==> config.mk <==
export PLATFORM = ihp-sg13g2
export DESIGN_NAME = fp16_seq_multiplier
export DESIGN_NICKNAME = d
export VERILOG_FILES = /design/src/rtl/fp16_pkg.sv /design/src/rtl/fp16_unpack.sv /design/src/rtl/fp16_seq_multiplier.sv
export SDC_FILE = /design/constraint.sdc
export NUM_CORES = 1
export LEC_CHECK = 0
export BUFFER_PORTS_ARGS = -buffer_cell sg13g2_buf_2
export CORE_MARGIN = 20
export CORE_UTILIZATION = 55
export CTS_BUF_LIST = sg13g2_buf_8 sg13g2_buf_16
export CTS_CLUSTER_DIAMETER = 60
export CTS_CLUSTER_SIZE = 6
export DETAILED_ROUTE_END_ITERATION = 7
export GPL_TIMING_DRIVEN = 0
export PLACE_DENSITY = 0.83
export SLEW_MARGIN = 20
export SYNTH_ARGS = -nofsm -noshare
export SYNTH_HDL_FRONTEND = slang
export SYNTH_SLANG_ARGS = --single-unit
==> constraint.sdc <==
create_clock -name clk -period 3.3 [get_ports clk]
set_clock_uncertainty 0.1 [all_clocks]
set_input_delay 0.66 -clock clk [delete_from_list [all_inputs] [get_ports clk]]
set_output_delay 0.66 -clock clk [all_outputs]
set_load 0.01 [all_outputs]
==> src/rtl/fp16_pkg.sv <==
// Shared types and constants for the FP16 sequential multiplier.
package fp16_pkg;

   localparam int unsigned BIAS    = 15;
   localparam logic [4:0]  EXP_INF = 5'h1F;
   localparam logic [15:0] QNAN    = 16'h7E00;

   typedef enum logic [2:0] {
      IDLE,
      MULT,
      NORM,
      PACK,
      DONE
   } state_t;

   typedef struct packed {
      logic        sign;
      logic [4:0]  exp;
      logic [10:0] mant;
      logic        is_zero;
      logic        is_inf;
      logic        is_nan;
   } unpacked_t;

endpackage

==> src/rtl/fp16_unpack.sv <==
// Classifies an FP16 operand and expands denormals to exponent 1 with hidden bit 0.
import fp16_pkg::*;

module fp16_unpack (
   input  logic [15:0] value,
   output unpacked_t   fields
);

   logic [4:0] exp_field;
   logic [9:0] frac_field;

   always_comb begin
      exp_field      = value[14:10];
      frac_field     = value[9:0];
      fields.sign    = value[15];
      fields.exp     = (exp_field == 5'd0) ? 5'd1 : exp_field;
      fields.mant    = {(exp_field != 5'd0), frac_field};
      fields.is_nan  = (exp_field == EXP_INF) && (frac_field != 10'd0);
      fields.is_inf  = (exp_field == EXP_INF) && (frac_field == 10'd0);
      fields.is_zero = (exp_field == 5'd0) && (frac_field == 10'd0);
   end

endmodule

==> src/rtl/fp16_seq_multiplier.sv <==
// Sequential FP16 multiplier: 11-cycle shift-add mantissa product, normalise, pack.
// Define FP16_MUL_RNE_EN for round-to-nearest-even; default truncates.
import fp16_pkg::*;

module fp16_seq_multiplier (
   input  logic        clk,
   input  logic        rst_n,
   input  logic        in_valid,
   output logic        in_ready,
   input  logic [15:0] a,
   input  logic [15:0] b,
   output logic        out_valid,
   input  logic        out_ready,
   output logic [15:0] out
);

   state_t             state, next_state;
   unpacked_t          ua, ub;
   logic               sign, nan_flag, inf_flag, zero_flag, special;
   logic               nan_in, inf_in, zero_in, special_in;
   logic [10:0]        mcand, mplier;
   logic [21:0]        prod;
   logic [3:0]         count;
   logic signed [6:0]  exponent;
   logic [6:0]         exp_sum;
   logic [14:0]        field;
   logic [4:0]         exp_bits;
   logic [15:0]        result;

   fp16_unpack u_unpack_a (.value(a), .fields(ua));
   fp16_unpack u_unpack_b (.value(b), .fields(ub));

   always_comb begin
      nan_in     = ua.is_nan || ub.is_nan || (ua.is_inf && ub.is_zero) || (ua.is_zero && ub.is_inf);
      inf_in     = ua.is_inf || ub.is_inf;
      zero_in    = ua.is_zero || ub.is_zero;
      special_in = nan_in || inf_in || zero_in;
      exp_sum    = 7'(ua.exp) + 7'(ub.exp) - 7'(BIAS);
   end

   always_ff @(posedge clk or negedge rst_n) begin
      if (!rst_n) state <= IDLE;
      else        state <= next_state;
   end

   // Specials pass through NORM untouched, giving them a fixed two-cycle latency.
   always_comb begin
      next_state = state;
      in_ready   = 1'b0;
      case (state)
         IDLE: begin
            in_ready = 1'b1;
            if (in_valid) next_state = special_in ? NORM : MULT;
         end
         MULT: if (count == 4'd10) next_state = NORM;
         NORM: if (special || prod[21] || prod[20] || exponent <= 7'sd1) next_state = PACK;
         PACK: next_state = DONE;
         DONE: if (out_ready) next_state = IDLE;
         default: next_state = IDLE;
      endcase
   end

   always_comb begin
      exp_bits = (exponent == 7'sd1 && !prod[20]) ? 5'd0 : exponent[4:0];
      field    = {exp_bits, prod[19:10]};
`ifdef FP16_MUL_RNE_EN
      // A carry out of exponent 30 lands exactly on the Inf encoding.
      field    = field + 15'(prod[9] & ((|prod[8:0]) | prod[10]));
`endif
      if (nan_flag)                result = QNAN;
      else if (inf_flag)           result = {sign, EXP_INF, 10'h0};
      else if (zero_flag)          result = {sign, 15'h0};
      else if (exponent >= 7'sd31) result = {sign, EXP_INF, 10'h0};
      else if (exponent < 7'sd1)   result = {sign, 15'h0};
      else                         result = {sign, field};
   end

   always_ff @(posedge clk or negedge rst_n) begin
      if (!rst_n) begin
         sign      <= 1'b0;
         nan_flag  <= 1'b0;
         inf_flag  <= 1'b0;
         zero_flag <= 1'b0;
         special   <= 1'b0;
         mcand     <= '0;
         mplier    <= '0;
         prod      <= '0;
         count     <= '0;
         exponent  <= '0;
         out_valid <= 1'b0;
         out       <= '0;
      end else begin
         case (state)
            IDLE: if (in_valid) begin
               sign      <= ua.sign ^ ub.sign;
               mcand     <= ua.mant;
               mplier    <= ub.mant;
               exponent  <= exp_sum;
               nan_flag  <= nan_in;
               inf_flag  <= inf_in;
               zero_flag <= zero_in;
               special   <= special_in;
               prod      <= '0;
               count     <= '0;
            end
            MULT: begin
               if (mplier[count]) prod <= prod + (22'(mcand) << count);
               count <= count + 4'd1;
            end
            NORM: if (!special) begin
               if (prod[21]) begin
                  prod     <= prod >> 1;
                  exponent <= exponent + 7'sd1;
               end else if (!prod[20] && exponent > 7'sd1) begin
                  prod     <= prod << 1;
                  exponent <= exponent - 7'sd1;
               end
            end
            PACK: begin
               out       <= result;
               out_valid <= 1'b1;
            end
            DONE: if (out_ready) out_valid <= 1'b0;
            default: ;
         endcase
      end
   end

endmodule
==> flow_metrics.py <==
metrics = {
    "outcome": {
        "run_status": "finished with violations",
        "violations": "max-fanout violations",
    },
    "setup_path": {
        "critical_path_class": "reg -> reg",
        "crit_fanout": 8,
        "crit_start": "count[1]",
        "r2r_start": "count[1]",
        "crit_top_cell": "nand4_1",
        "arrival_ns": 3.15,
        "cp_num_buf_inv": 8,
        "worstPathCellList": "buf_16 > buf_16 > buf_2 > buf_16 > buf_2 > buf_4 > buf_2 > nand3_1 > nand3_1 > nand2_1 > nor4_2 > nand4_1 > nand4_1 > nand4_1 > and3_1 > buf_8 > o21ai_1 > xnor2_1 > nand3_1 > nand4_1",
        "crit_family": "simple AND/OR/NAND/NOR gates",
        "timing.rr.end": "prod[17]",
        "endpoint_kind": "flop",
        "crit_required_ns": 3.37,
        "cp-start-kind": "flop",
        "max_stage_delay_ns": 0.23,
        "rrSetupSlack_ns": 0.22,
        "cp_slowest_cell": "nand4_1",
        "worstRegToRegCells": 20,
    },
    "sta": {
        "final.setup.worst_slack_ns": 0.222,
        "drv_fanout": 1,
        "tightest_slew_ns": 0.390,
        "fmax_mhz": 325,
        "drv_slew": 0,
        "period_share": 0.933,
        "rsz0062_at_grt": "no",
        "relSlewSlack": 0.844,
        "period_minus_slack_ns": 3.08,
        "setup_tns_ns": 0,
        "setup_viol": 0,
        "finalHoldViolations": 0,
    },
    "cts": {
        "cts_tree": "done",
        "h-tree-depth": 4,
        "root_buffer": "buf_8",
        "cts.sinks": 80,
        "clk_pin_slew_ns": 0.03,
        "cts_made_buffers": 17,
        "cts_buffer_depth": 2,
        "clk_latency_ns": 0.29,
    },
    "synthesis": {
        "synth_top_area_cell": "dfrbpq_1",
        "netlist.area_leader.share": 0.334,
        "avgSynthCellArea_sq_um": 14.4,
        "syn_inst": 815,
        "syn-cell-area_sq_um": 11700,
        "ys_ff_latch": 80,
        "yosysWarnings": 1,
        "synthTopCellsByCount": "81 x o21ai_1, 80 x dfrbpq_1, 55 x buf_1",
        "synth_area_leaders": "dfrbpq_1 33%, mux2_1 6.5%, o21ai_1 6.3%, a22oi_1 4.5%, a21oi_1 3.5%",
        "synth.most_common_cell": "o21ai_1",
        "ys_seq_area_frac": 0.334,
        "ys_types": 41,
        "synth_fp_nets": 851,
        "synthFlopType": "dfrbpq_1",
    },
    "cells_and_area": {
        "syn_to_final_growth_pct": 14.5,
        "final_net_count": 988,
        "postLayoutCellArea_sq_um": 13400,
        "diodes": 0,
        "drive_gt1_frac": 0.118,
    },
    "routing": {
        "viasPerCell": 6.95,
        "ant_nets": 0,
        "wl_per_cell_um": 28.2,
        "drc_errors": 0,
        "wl_mm": 26.8,
        "vias": 6601,
        "drt-pass1-iter-count": 5,
        "drtIter0Drc": 592,
    },
    "placement": {
        "gp_congestion": 0.515,
        "placed_area_sq_um": 12700,
        "port-buffer-count": 53,
        "place_ws_ns": 0.0918,
        "hpwl_mm": 20.7,
    },
    "pwr": {
        "peakVddDrop_mv": 17.8,
        "p_leak_nw": 523,
        "p_total_mw": 6.29,
        "powerDensity_nw_per_um2": 468,
    },
    "hold_path": {
        "hp-class": "reg -> reg",
        "worstHoldStart": "sign",
        "min_path_cells": 2,
        "min_to": "sign",
    },
    "floorplan": {
        "chipHeight_um": 186,
        "die_w_um": 186,
        "io-pin-count": 54,
        "taps": 0,
        "core_sq_um": 20400,
        "dieArea_sq_um": 34600,
        "row_count": 37,
        "initial_utilization": 0.575,
    },
    "global_routing": {
        "grt_first_pass_wirelength_mm": 42.3,
        "overflow": 0,
        "grt_max_degree": 17,
        "antenna_found_initial": 0,
        "grt_usage": 0.106,
        "grt_pass1_vias": 6365,
    },
    "run": {
        "cap_violations": 0,
    },
}
==> flip-flops by register name, summed over array words and instances, names as in the netlist <==
signal	flops
sign	1
out	16
special	1
prod	22
state	3
nan_flag	1
mcand	11
out_valid	1
mplier	11
exponent	7
count	4
zero_flag	1
inf_flag	1
==> layer usage <==
metal	vias to the layer above	GRT usage	routed length (um)
Metal1	3237	-	-
Metal2	3042	0.266	13000
Metal3	315	0.166	11900
Metal4	7	0.00209	1830
Metal5	-	0	78
==> through the flow <==
| stage | utilization | hold slack (ns) | instances |
|---|---|---|---|
| after floorplan | - | 0.161 | 815 |
| after global placement | 0.599 | 0.172 | 868 |
| after detailed placement | 0.621 | 0.176 | 930 |
| after CTS | 0.658 | 0.185 | 947 |
| after global routing | 0.659 | 0.194 | 950 |
| final | 0.659 | 0.181 | 950 |
==> worst max-delay path by stage <==
stage / cells past startpoint / end / slack, ns
4_1_cts: 20 / prod[17] / 0.01
3_3_place_gp: 14 / prod[21] / 0.75
2_1_floorplan: 16 / prod[17] / 1.05
3_5_place_dp: 20 / prod[17] / 0.09
5_1_grt: 17 / prod[21] / 0.03
6_report: 20 / prod[17] / 0.22
==> cells in the final DEF, fill, tap and decap left out, types with 39 or more instances in the layout <==
cell and count:
buf_1 117, o21ai_1 81, a22oi_1 49, nand2_1 51, buf_2 64, a21oi_1 45, mux2_1 42, nor2_1 51
and2_1 39, dfrbpq_1 80
==> what timing repair did <==
item / CTS / global route
resized for setup: 0 / 3
endpoints found under the setup margin: 0 / 14
setup buffers: 0 / 3
hold buffers: 0 / 0
==> report_power, final <==
part / switching, mW / internal [mW]
clock: 0.326 / 0.724
combinational: 1.87 / 1.39
sequential: 0.148 / 1.83
==> worst min-delay path: cells and delay by family (launching register included) <==
family,cells,cell delay (ns)
compound gates,1,0.04
simple gates,1,0.03
flops,1,0.17
==> cell type report <==
type / count / area, sq um
fillers: 1027 / 6960
multi-input cells: 616 / 6780
flip-flops and latches: 80 / 3920
repair buffers: 118 / 958
plain buffers: 78 / 809
clock buffers: 17 / 749
inverters: 41 / 236
==> kinds of logic after synthesis <==
family                 share of synthesized area
buffers and inverters                     0.0890
XOR/XNOR                                  0.0408
multiplexers                              0.0991
AO/OA/AOI/OAI                              0.193
flip-flops                                 0.334
AND/OR/NAND/NOR                            0.245
Note: power is estimated with default switching activity, not from simulation.
